===== config.mk =====
export PLATFORM = ihp-sg13g2
export DESIGN_NAME = uart_send_tx
export DESIGN_NICKNAME = d
export VERILOG_FILES = /design/src/rtl/uart_send_pkg.sv /design/src/rtl/uart_send_tx_sync_2ff.sv /design/src/rtl/uart_send_tx.sv
export SDC_FILE = /design/constraint.sdc
export NUM_CORES = 1
export LEC_CHECK = 0
export BUFFER_PORTS_ARGS = -buffer_cell sg13g2_buf_2
export CAP_MARGIN = 20
export CORE_MARGIN = 20
export CORE_UTILIZATION = 55
export DETAILED_ROUTE_END_ITERATION = 8
export GPL_ROUTABILITY_DRIVEN = 0
export GPL_TIMING_DRIVEN = 0
export PLACE_DENSITY = 0.84
export SLEW_MARGIN = 20
export SYNTH_ARGS = -nofsm -noshare
export SYNTH_HDL_FRONTEND = slang
export SYNTH_SLANG_ARGS = --single-unit
export TNS_END_PERCENT = 50

===== constraint.sdc =====
create_clock -name clk_uart16 -period 1.6 [get_ports clk_uart16]
set_clock_uncertainty 0.1 [all_clocks]
set_input_delay 0.16 -clock clk_uart16 [delete_from_list [all_inputs] [get_ports clk_uart16]]
set_output_delay 0.16 -clock clk_uart16 [all_outputs]
set_load 0.02 [all_outputs]

===== src/rtl/uart_send_pkg.sv =====
// Shared types and defaults for the uart_send transmitter.
// Optional parity frame format is enabled with UART_SEND_PARITY_EN.
package uart_send_pkg;

  localparam int UART_OVERSAMPLE = 16;
  localparam int UART_DATA_BITS  = 8;

  typedef enum logic [2:0] {
    IDLE,
    START,
    DATA,
    PARITY,
    STOP
  } uart_tx_state_t;

endpackage


===== src/rtl/uart_send_tx_sync_2ff.sv =====
// Two-flop synchronizer for a single-bit level or toggle signal.
// Async active-low reset clears both stages.
module sync_2ff (
  input  logic clk,
  input  logic rst_n,
  input  logic d,
  output logic q
);

  logic meta;

  always_ff @(posedge clk or negedge rst_n) begin
    if (!rst_n) begin
      meta <= 1'b0;
      q    <= 1'b0;
    end else begin
      meta <= d;
      q    <= meta;
    end
  end

endmodule


===== src/rtl/uart_send_tx.sv =====
// Toggle-handshake 8N1 UART serializer on a 16x baud clock.
// Define UART_SEND_PARITY_EN to add an even-parity bit before stop.
module uart_send_tx
  import uart_send_pkg::*;
#(
  parameter int OVERSAMPLE = UART_OVERSAMPLE,
  parameter int DATA_BITS  = UART_DATA_BITS
) (
  input  logic                 clk_uart16,
  input  logic                 rst_n,
  input  logic [DATA_BITS-1:0] data,
  input  logic                 local_st,
  output logic                 remote_st,
  output logic                 tx
);

  localparam int TW = (OVERSAMPLE > 1) ? $clog2(OVERSAMPLE) : 1;
  localparam int BW = (DATA_BITS > 1) ? $clog2(DATA_BITS) : 1;
  localparam logic [TW-1:0] TICK_LAST = TW'(OVERSAMPLE - 1);
  localparam logic [BW-1:0] BIT_LAST  = BW'(DATA_BITS - 1);

  uart_tx_state_t       state;
  logic [TW-1:0]        tick;
  logic [BW-1:0]        bit_cnt;
  logic [DATA_BITS-1:0] shreg;
  logic                 local_sync;
  logic                 tick_end;
`ifdef UART_SEND_PARITY_EN
  logic                 par;
`endif

  sync_2ff u_sync (
    .clk   (clk_uart16),
    .rst_n (rst_n),
    .d     (local_st),
    .q     (local_sync)
  );

  assign tick_end = (tick == TICK_LAST);

  // tx is loaded with the value for the next state so it stays registered
  always_ff @(posedge clk_uart16 or negedge rst_n) begin
    if (!rst_n) begin
      state     <= IDLE;
      tick      <= '0;
      bit_cnt   <= '0;
      shreg     <= '0;
      tx        <= 1'b1;
      remote_st <= 1'b0;
`ifdef UART_SEND_PARITY_EN
      par       <= 1'b0;
`endif
    end else begin
      case (state)
        IDLE: begin
          tx <= 1'b1;
          if (local_sync != remote_st) begin
            shreg   <= data;
            tick    <= '0;
            bit_cnt <= '0;
            tx      <= 1'b0;
            state   <= START;
`ifdef UART_SEND_PARITY_EN
            par     <= ^data;
`endif
          end
        end
        START: begin
          if (tick_end) begin
            tick  <= '0;
            tx    <= shreg[0];
            state <= DATA;
          end else begin
            tick <= tick + TW'(1);
          end
        end
        DATA: begin
          if (tick_end) begin
            tick <= '0;
            if (bit_cnt == BIT_LAST) begin
`ifdef UART_SEND_PARITY_EN
              tx    <= par;
              state <= PARITY;
`else
              tx    <= 1'b1;
              state <= STOP;
`endif
            end else begin
              bit_cnt <= bit_cnt + BW'(1);
              shreg   <= shreg >> 1;
              tx      <= shreg[1];
            end
          end else begin
            tick <= tick + TW'(1);
          end
        end
`ifdef UART_SEND_PARITY_EN
        PARITY: begin
          if (tick_end) begin
            tick  <= '0;
            tx    <= 1'b1;
            state <= STOP;
          end else begin
            tick <= tick + TW'(1);
          end
        end
`endif
        STOP: begin
          if (tick_end) begin
            tick      <= '0;
            remote_st <= ~remote_st;
            state     <= IDLE;
          end else begin
            tick <= tick + TW'(1);
          end
        end
        default: begin
          tx    <= 1'b1;
          state <= IDLE;
        end
      endcase
    end
  end

endmodule


* Word level (Yosys, flattened, before mapping)
Index checks and enable logic that the tools add are counted.
** Operators by class
- $add $sub $neg :: 2
- Eq/ne operators :: 12
- Mux-type cells :: 22
- Bitwise logic cells :: 2
- Reduce and logical (&&, ||, !) cells :: 9
** Operators by type and width (number)
- two-way mux 3 bit :: 8
- two-way mux 8 bit :: 3
- case mux 8 bit (2 select lines) :: 1
- inequality test 2 bit, second input constant :: 6
- case mux 3 bit (4 select lines) :: 1
- two-way mux 4 bit :: 2
- case mux 4 bit (2 select lines) :: 1
- == test 3 bit, second input constant :: 2
- case mux 3 bit (2 select lines) :: 1
- AND reduction 5 bit :: 1
- adder 4 x 1 -> 4 bit, second input constant :: 1
- == test 4 bit, second input constant :: 1
- two-way mux 1 bit :: 4
- case mux 1 bit (4 select lines) :: 1
- AND reduction 2 bit :: 2
- AND reduction 4 bit :: 1
- nonzero test 2 bit :: 2
- adder 3 x 1 -> 3 bit, second input constant :: 1
- == test 3 x 1 -> 1 bit, second input constant :: 1
- == test 3 x 2 -> 1 bit, second input constant :: 1
- logical NOT 3 bit :: 1
- AND reduction 3 bit :: 1
- OR reduction 3 bit :: 1
- NOT 1 bit :: 2
- inequality test 1 bit :: 1
** Storage, ports and cells
- Register bits after elaboration :: 22
- Output and inout port bits :: 2
- Logic and storage cells :: 55

* Logic depth before layout (Yosys ltp)
Gate-level depths: netlist (run 1).
- Depth after elaboration :: 4
- Depth in mapped cells :: 6
- Mapped depth without buffers :: 4

* Cells and area by module
Synthesis (run 1) repeated with hierarchy kept, for this count alone.
** Second synthesis, totals
- Cell total of the unflattened synthesis :: 118
- Area total of the unflattened synthesis :: 2186.4 um2
** By module, submodules not included
- uart_send_tx :: instances 1, cells each 116, area each 2088.4 um2, seq. area each 979.8 um2
- sync_2ff :: instances 1, cells each 2, area each 98.0 um2, seq. area each 98.0 um2

* Least setup slack after synthesis (run 1)
Ideal clock, no wire load.
- Kind :: reg-to-reg
- From :: register tick[0]
- To :: register shreg[0]
- Arrival time :: 0.898 ns
- Data required time :: 1.378 ns
- Setup slack :: 0.481 ns
- Stages on the path, launching flop included :: 7
- Buffers on the path :: 2
- Period minus slack after synthesis :: 1.119 ns
- Path through :: dfrbpq_1 > and4_1 > buf_4 > nand2_1 > o21ai_1 > buf_4 > mux2_1
** Between the ends
- Word-level cells in the longest chain between the ends :: 3
** RTL lines
- start, declared :: line uart_send_tx.sv:23 : logic [TW-1:0] tick;
- start signal, assigned :: line uart_send_tx.sv:74 : tick <= tick + TW'(1);
- start signal, assigned :: line uart_send_tx.sv:94 : tick <= tick + TW'(1);
- start signal, assigned :: line uart_send_tx.sv:114 : tick <= tick + TW'(1);
- == test 4 bit :: line uart_send_tx.sv:39 : assign tick_end = (tick == TICK_LAST);
- inequality test 2 bit (no line)
- AND reduction 4 bit (no line)
- end signal, assigned :: line uart_send_tx.sv:58 : shreg <= data;
- end signal, assigned :: line uart_send_tx.sv:90 : shreg <= shreg >> 1;
- end, declared :: line uart_send_tx.sv:25 : logic [DATA_BITS-1:0] shreg;
Every way passes these cells.
A chain may end at the register's enable or synchronous reset.

* Worst setup path after layout (run 1)
- From :: register tick[0]
- To :: register shreg[6]
Same word-level chain as after synthesis.

==> metrics.md, run 1 <==
| Metric | Value |
|---|---|
| Leading area contributor after synthesis | dfrbpq_1 |
| Wirelength per Cell | between 20 and 25 µm |
| TritonCTS clock tree | built |
| Min-Delay Endpoint | shreg[7] |
| Most frequent cells after synthesis | dfrbpq_1 (22), mux2_1 (15), o21ai_1 (11) |
| Final Util | 0.679 |
| CP required | 1580 ps |
| Port buffer count | 12 |
| CTS Root Cell | buf_2 |
| Via density per instance | roughly 6.3 |
| Pins over their fanout limit | 0 |
| Number of global-route vias before repair | approximately 990 |
| Largest net degree at the start of global routing | 9 |
| Combinational share of power | 0.262 |
| Seq pwr share | 0.632 |
| Max Transition Viols Final | 0 |
| Share of cells above drive strength 1 | 0.167 |
| R2R cell count | 8 |
| Inserted Diodes | 0 |
| Placeable Area | about 3500 µm² |
| Leakage dissipation | 85.1 nW |
| Post-synthesis cell type count | 27 |
| Power Internal | 1.27 mW |
| Detail Placement HPWL | 2790 µm |
| H-tree depth | 2 |
| Cell Rows | 15 |
| Kind of critical path | reg2reg |
| Switching share of power | 0.242 |
| Post-synthesis area per instance | around 18 µm² |
| Synth Instances | ~120 |
| Clock power share | 0.106 |
| Slew @ Worst Pin | a little under 300 ps |
| Post-Route WL | around 3600 µm |
| Die width | 103 µm |
| Synthesized flop and latch total | 22 |
| Final period util | 0.926 |
| GRT Util Overall | 0.0507 |
| Worst setup SP type | flip-flop |
| Metal2 wire length | roughly 2000 µm |
| Top-count cell post-synth | dfrbpq_1 |
| Tapcell count | 0 |
| Initial Utilization | 0.609 |
| Post-DRT Antenna Nets | 0 |
| Critical register-to-register path startpoint | tick[0] |
| Total Power | ~1.7 mW |
| Yosys top cell area share | 0.500 |
| Maximum root-to-sink buffer count | 2 |
| Num CTS Buffers | 5 |
| Yosys warning count | 1 |
| Grt ovf | 0 |
| Worst skew pair latency | about 190 ps |
| Flop-to-flop setup slack | approximately 120 ps |
| Layout Area Growth over Synthesis | 11.6% |
| Max VDD drop | about 3.7 mV |
| HP Start | data[7] |
| Worst-path fanout max | 8 |
| Sequential area share after synthesis | 0.500 |
| Synthesized Nets | ~130 |
| Hold path cells | 3 |
| Remaining DRCs | 0 |
| Worst slew margin | 0.884 |
| Hold Path Class | in2reg |
| Setup violators final | 0 |
| Largest cells by area after synthesis | dfrbpq_1 (50%), mux2_1 (13%), o21ai_1 (4.6%) |
| Final Instance Area | between 2000 and 2500 µm² |
| Die area | 10500 µm² |
| Metal3 routed WL | 1550 µm |
| Iteration-0 DRC Markers | 64 |
| Worst EP arrival | around 1500 ps |
| Pwr Density | 700 nW/µm² |
| Drt first pass iters | 4 |
| Metal4 routed WL | 93 µm |
| Post-place instance area | about 2300 µm² |
| Final hold violations | 0 |
| CTS clk-pin slew, worst paths | around 70 ps |
| I/O pin count | 13 |
| Top FF cell, synth | dfrbpq_1 |
| Setup crit end kind | flip-flop |
| RSZ-0062 raised after global routing | false |
| Switching component of the power | between 0.4 and 0.5 mW |
| DIE HEIGHT | 103 µm |
| Initial antenna violation count | 0 |
| Max-Cap Viols | 0 |
| Final #Nets | ~160 |
| R2r endpoint | shreg[6] |
| F_max | about 670 MHz |
| Vias | approximately 950 |
| First-pass GRT wire length | between 6000 and 7000 µm |
| Status | complete, no violations |
| Synth Cell Area | between 2000 and 2500 µm² |
| CTS Sinks | 22 |
| Fin crit period | between 1000 and 1500 ps |
[flip-flops by register name, indices dropped and copies added, names as in the netlist]
name         flops
u_sync.q         1
shreg            8
bit_cnt          3
remote_st        1
state            3
tx               1
u_sync.meta      1
tick             4
[placed cells by master, fill, tap and decap left out, types with 2 or more instances in the layout]
cell      count
nor2b_1       6
and4_1        2
nand2_1       7
nand4_1       4
nor3_1        4
mux2_1       15
a21oi_1       6
a221oi_1      3
nor2_1        5
dfrbpq_1     22
buf_2        20
nand2b_1      3
buf_4         3
o21ai_1      11
and2_1        4
buf_1         9
nand3_1       5
inv_1         9
xnor2_1       3
[worst max-delay path by stage]
stage | endpoint | start | cells after the start | slack [ps]
2_1_floorplan | shreg[0] | tick[0] | 6 | 480
4_1_cts | shreg[6] | tick[0] | 8 | 50
3_3_place_gp | shreg[6] | state[2] | 5 | 370
3_5_place_dp | shreg[6] | tick[0] | 8 | -10
6_report | shreg[6] | tick[0] | 8 | 120
5_1_grt | shreg[6] | state[2] | 7 | 40
[cells by family after synthesis]
| group | count (synthesis) | share of synthesized area |
|---|---|---|
| xor gates and xnor gates | 4 | 0.0270 |
| AOI/OAI and AO/OA | 22 | 0.103 |
| muxes | 15 | 0.126 |
| DFF | 22 | 0.500 |
| buffers and inverters | 13 | 0.0489 |
| and+or+nand+nor | 45 | 0.195 |
[layer usage]
metal   global-route usage  share of wire
Metal3              0.0780           0.43
Metal2               0.132           0.55
Metal4                   0          0.026
Metal5                   0              0
[critical path: stages (launching register included)]
cell and delay [ps]:
dfrbpq_1 250, and4_1 160, buf_4 100, buf_2 120, nand2_1 80, o21ai_1 110, buf_4 130, buf_2 140
mux2_1 190
[power by group through the flow]
stage               sequential [mW]  clock [mW]  combinational (mW)
floorplan                      1.05           0               0.337
global placement               1.07           0               0.403
detailed placement             1.08           0               0.432
CTS                            1.06       0.185               0.437
global route                   1.07       0.203               0.490
finish                         1.06       0.179               0.441
[timing repair]
item	in CTS	in global routing
hold buffers	1	0
endpoints found under the setup margin	5	5
gates resized for setup	1	1
setup buffers	0	0
endpoints found under the hold margin	1	0
[metrics by stage]
step / setup WS (ps) / cells / hold WS (ps) / TNS [ps]
floorplan: 481 / 121 / 83.6 / 0
global placement: 372 / 133 / 87.7 / 0
detailed placement: -10.0 / 142 / 89.6 / -12.4
CTS: 54.4 / 150 / 39.2 / 0
global route: 44.8 / 150 / 43.7 / 0
finish: 118 / 150 / 45.4 / 0
[area by class of cell]
type	count	area [µm²]
clock inverters	2	10.9
clock buffers	5	45.4
plain buffers	6	67.1
inverters	7	38.1
multi-input cells	86	971
fillers	167	1130
repair buffers	22	194
flip-flops and latches	22	1080
Power figures use the tool's default switching activity.
==> run 2: changes to the inputs <==
- SETUP_SLACK_MARGIN: unset -> 0.2
==> run 2 against run 1 <==
Non-clock buffer count is 7 higher. Largest cell class unchanged. Sequential power is essentially flat. Combinational power up 15%.
==> metrics.md, run 2 (synthesized netlist as in run 1, its figures left out) <==
| Metric | Value |
|---|---|
| Hold path cells | 3 |
| TritonCTS clock tree | built |
| R2R cell count | 8 |
| First-pass GRT wire length | ~6100 µm |
| HP Start | data[7] |
| Flop-to-flop setup slack | ~250 ps |
| RSZ-0062 raised after global routing | true |
| R2r endpoint | shreg[0] |
| Setup crit end kind | flip-flop |
| Worst-path fanout max | 8 |
| Min-Delay Endpoint | shreg[7] |
| Final #Nets | roughly 170 |
| CP dominant cell by count | buf_4 |
| Initial antenna violation count | 0 |
| Commonest non-fill, non-tap cell in the layout | buf_2 |
| CP required | ~1600 ps |
| Hold Path Class | in2reg |
| Max VDD drop | 4.85 mV |
| Fin crit period | about 1400 ps |
| Max reg flops | 8 |
| GRT Util Overall | 0.0514 |
| Number of global-route vias before repair | around 1000 |
| Clock power share | 0.104 |
| Worst slew margin | 0.875 |
| Slowest stage cell, crit path | dfrbpq_2 |
| Final period util | 0.845 |
| Pre-CTS setup slack | -10.0 ps |
| CTS clk-pin slew, worst paths | ~70 ps |
| Num CTS Buffers | 5 |
| Pwr Density | 704 nW/µm² |
| Final Util | 0.702 |
| Iteration-0 DRC Markers | between 90 and 100 |
| Final hold violations | 0 |
| Switching share of power | 0.247 |
| Maximum root-to-sink buffer count | 2 |
| Vias | slightly below 1k |
| Power Internal | between 1 and 1.5 mW |
| Pins over their fanout limit | 0 |
| DIE HEIGHT | a little over 100 µm |
| Post-DRT Antenna Nets | 0 |
| F_max | 740 MHz |
| Critical path, cell by cell | and4_1, buf_4, buf_4, nand2_1, o21ai_1, buf_4, buf_1, mux2_1 |
| Worst skew pair latency | 190 ps |
| Port buffer count | 12 |
| Max-Cap Viols | 0 |
| Grt ovf | 0 |
| Remaining DRCs | 0 |
| Worst EP arrival | between 1000 and 1500 ps |
| Placeable Area | approximately 3500 µm² |
| Post-Route WL | approximately 3700 µm |
| CTS Root Cell | buf_2 |
| Initial Utilization | 0.609 |
| Leakage dissipation | between 80 and 90 nW |
| Slew @ Worst Pin | ~310 ps |
| I/O pin count | 13 |
| Combinational share of power | 0.291 |
| Critical register-to-register path startpoint | tick[3] |
| Tapcell count | 0 |
| Die area | 10500 µm² |
| Switching component of the power | ~0.43 mW |
| Kind of critical path | reg2reg |
| FILL cells | 162 |
| CTS Sinks | 22 |
| Cell Rows | 15 |
| Inserted Diodes | 0 |
| Detail Placement HPWL | around 2800 µm |
| Largest regs | shreg x8, tick x4 |
| Max Transition Viols Final | 0 |
| Largest net degree at the start of global routing | 9 |
| Share of cells above drive strength 1 | 0.191 |
| Commonest non-fill, non-tap cells in the layout | buf_2 (19), dfrbpq_1 (18), mux2_1 (15), buf_1 (15), o21ai_1 (11) |
| Drt first pass iters | 4 |
| Die width | between 100 and 150 µm |
| Worst setup SP type | flip-flop |
| Max incr delay on CP | 210 ps |
| Seq pwr share | 0.605 |
| Largest Register | shreg |
| Setup ws final | between 200 and 250 ps |
| H-tree depth | 2 |
| Setup violators final | 0 |
| Layout Area Growth over Synthesis | 15.3% |
| Wirelength per Cell | between 20 and 25 µm |
| Via density per instance | between 6 and 7 |
| Crit. Startpoint | tick[3] |
| Status | complete, no violations |
## run 2: power by group through the flow
stage	clock network [mW]	registers [mW]	logic (mW)
after detailed placement	0	1.08	0.432
final	0.181	1.06	0.509
after CTS	0.185	1.07	0.443
after global placement	0	1.07	0.403
after global routing	0.203	1.07	0.555
after floorplan	0	1.05	0.337
## run 2: layer usage
metal	track usage	wire length, µm	vias to the layer above	share of wire
Metal4	0	65	0	0.017
Metal5	0	0	-	0
Metal2	0.135	2090	455	0.56
Metal3	0.0780	1590	18	0.42
Metal1	-	-	515	-
## run 2: worst max-delay path by stage
| stage | slack [ps] | end | cells past startpoint |
|---|---|---|---|
| finish | 250 | shreg[0] | 8 |
| CTS | 220 | shreg[6] | 8 |
| detailed placement | -10 | shreg[6] | 8 |
| global route | 200 | shreg[0] | 8 |
| global placement | 370 | shreg[6] | 5 |
| floorplan | 480 | shreg[0] | 6 |
## run 2: what timing repair did
action                     in CTS  in global routing
hold endpoints to repair        1                  0
hold buffers                    1                  0
setup buffers                   0                  7
gates resized for setup         8                  2
pin swaps                       0                  2
setup endpoints to repair       8                  5
## run 2: area by class of cell
type                            instances  area, µm²  share of cell area
Multi-Input combinational cell         86        971               0.391
Clock buffer                            5       45.4              0.0183
Sequential cell                        22       1090               0.437
Timing Repair Buffer                   29        267               0.107
Clock inverter                          2       10.9             0.00438
Inverter                                7       38.1              0.0153
Buffer                                  6       67.1              0.0270
## run 2: worst max-delay path: cells and delay by family (launching register included)
| family | cells | cell delay [ps] |
|---|---|---|
| AOI/OAI and AO/OA | 1 | 120 |
| and+or+nand+nor | 2 | 230 |
| buffers and inverters | 4 | 430 |
| muxes | 1 | 170 |
| DFF | 1 | 210 |
## run 2: metrics by stage
stage / total power [mW] / hold WS (ps) / cell area [µm²] / TNS, ps / std cells
2_1_floorplan: 1.39 / 83.6 / 2150 / 0 / 121
3_3_place_gp: 1.47 / 87.7 / 2260 / 0 / 133
3_5_place_dp: 1.51 / 89.6 / 2330 / -12.4 / 142
4_1_cts: 1.70 / 39.2 / 2420 / 0 / 150
5_1_grt: 1.82 / 43.6 / 2480 / 0 / 157
6_report: 1.75 / 52.5 / 2480 / 0 / 157
==> run 3: changes to the inputs <==
- clock period: 1.6 -> 1.32 ns (I/O delays scaled with it)
==> run 3 against run 2 <==
Combinational power rose by 36%. Power rose by 26%. Die area did not move. Global-route usage rose by 0.58 points. Register-to-register slack got worse by 190 ps. First-iteration DRC count rose by 1.0%. Critical path depth did not move. Largest cell class unchanged.
==> metrics.md, run 3 (synthesized netlist as in run 1, its figures left out) <==
| Metric | Value |
|---|---|
| Initial Utilization | 0.609 |
| Num CTS Buffers | 5 |
| Iteration-0 DRC Markers | 100 |
| Total Power | about 2.2 mW |
| Pins over their fanout limit | 0 |
| Layout Area Growth over Synthesis | 21.2% |
| Setup violators final | 0 |
| CTS Sinks | 22 |
| Slowest stage cell, crit path | dfrbpq_2 |
| Worst-path fanout max | 7 |
| DIE HEIGHT | 103 µm |
| Largest regs | shreg x8, tick x4 |
| Setup crit end kind | flip-flop |
| Placed Cells | approximately 140 |
| Initial antenna violation count | 0 |
| Max reg flops | 8 |
| Critical register-to-register path startpoint | tick[3] |
| GRT Util Overall | 0.0572 |
| Tapcell count | 0 |
| Final period util | 0.958 |
| Final hold violations | 0 |
| Final #Nets | 172 |
| Detail Placement HPWL | between 2000 and 3000 µm |
| Inserted Diodes | 0 |
| Port buffer count | 12 |
| Grt ovf | 0 |
| H-tree depth | 2 |
| Hold Path Class | in2reg |
| Crit. Startpoint | tick[3] |
| Kind of critical path | reg2reg |
| Finished Layout Cells | approximately 160 |
| Wirelength per Cell | 25.5 µm |
| Post-Route WL | 4110 µm |
| CTS Root Cell | buf_2 |
| Largest Register | shreg |
| Post-DRT Antenna Nets | 0 |
| Area of the multi-input gates | a little under 1000 µm² |
| RSZ-0062 raised after global routing | true |
| Commonest non-fill, non-tap cell in the layout | buf_2 |
| F_max | around 790 MHz |
| FILL cells | 148 |
| Worst slew margin | 0.878 |
| Sequential cell area | 1090 µm² |
| First-pass GRT wire length | 6690 µm |
| Pwr Density | approximately 840 nW/µm² |
| Hold Worst Slack | 24.5 ps |
| Die width | about 100 µm |
| Leakage dissipation | 78.1 nW |
| I/O pin count | 13 |
| CP required | roughly 1300 ps |
| Worst skew pair latency | 190 ps |
| Cell Rows | 15 |
| Share of cells above drive strength 1 | 0.230 |
| Number of global-route vias before repair | 1059 |
| Via density per instance | roughly 6.4 |
| CTS clk-pin slew, worst paths | ~70 ps |
| TritonCTS clock tree | built |
| Max Transition Viols Final | 0 |
| Maximum root-to-sink buffer count | 2 |
| Remaining DRCs | 0 |
| Vias | 1027 |
| Max incr delay on CP | 200 ps |
| Status | complete, no violations |
| Fin crit period | between 1000 and 1500 ps |
| Die area | ~11000 µm² |
| CP dominant cell by count | buf_16 |
| Placeable Area | 3540 µm² |
| Drt first pass iters | 4 |
| Critical path, cell by cell | and4_1, buf_8, buf_16, nand2_2, o21ai_1, buf_4, buf_16, mux2_1 |
| Worst setup SP type | flip-flop |
| Max-Cap Viols | 0 |
| Commonest non-fill, non-tap cells in the layout | buf_2 (21), dfrbpq_1 (17), buf_1 (16), mux2_1 (15), o21ai_1 (11) |
| Largest net degree at the start of global routing | 9 |
| Worst EP arrival | 1240 ps |
| Flop-to-flop setup slack | roughly 56 ps |
| Max VDD drop | ~4.7 mV |
| HP Start | data[7] |
| Slew @ Worst Pin | between 300 and 400 ps |
[run 3: worst paths after layout]
kind	to	depth (start not counted)
max in group asynchronous	tick[0]	3
min in group asynchronous	state[2]	2
setup / recovery	shreg[4]	8
hold / removal	shreg[7]	3
hold reg to reg	u_sync.q	0
setup reg to reg	shreg[4]	8
[run 3: per-layer routing]
layer / vias to the layer above / GRT usage / wire (µm)
Metal5: - / 0 / 0
Metal4: 0 / 0 / 119
Metal3: 34 / 0.0834 / 1660
Metal2: 466 / 0.155 / 2330
Metal1: 527 / - / -
[run 3: critical path, delay by kind of cell, from the launching register on]
kind	cells	cell delay (ps)
buffers and inverters	4	360
AND/OR/NAND/NOR	2	220
flip-flops	1	200
multiplexers	1	160
AO/OA/AOI/OAI	1	100
[run 3: final cells by class]
cell class	instances	share of cell area
sequential	22	0.416
clock buffer	5	0.0174
timing repair buffer	33	0.141
multi-input combinational	86	0.377
buffer	6	0.0292
inverter	7	0.0146
clock inverter	2	0.00417
[run 3: repair_timing]
item | 4_1_cts | 5_1_grt
hold buffers | 1 | 0
setup endpoints to repair | 17 | 19
setup buffers | 10 | 1
gates resized for setup | 19 | 3
pin swaps | 3 | 4
endpoints found under the hold margin | 1 | 0
[run 3: power breakdown]
group | internal [mW] | switching (mW) | total (mW)
Combinational | 0.362 | 0.330 | 0.692
Sequential | 1.20 | 0.0758 | 1.28
Clock | 0.0805 | 0.141 | 0.221
Total | 1.65 | 0.547 | 2.19
[run 3: stage by stage]
stage                     area (µm²)  setup slack [ps]  setup TNS, ps   util
final                           2610              55.7              0  0.738
after global routing            2610              3.93              0  0.738
after CTS                       2590              71.0              0  0.733
after detailed placement        2330              -290          -1990  0.658
after global placement          2260              91.8              0  0.639
after floorplan                 2150               201              0      -
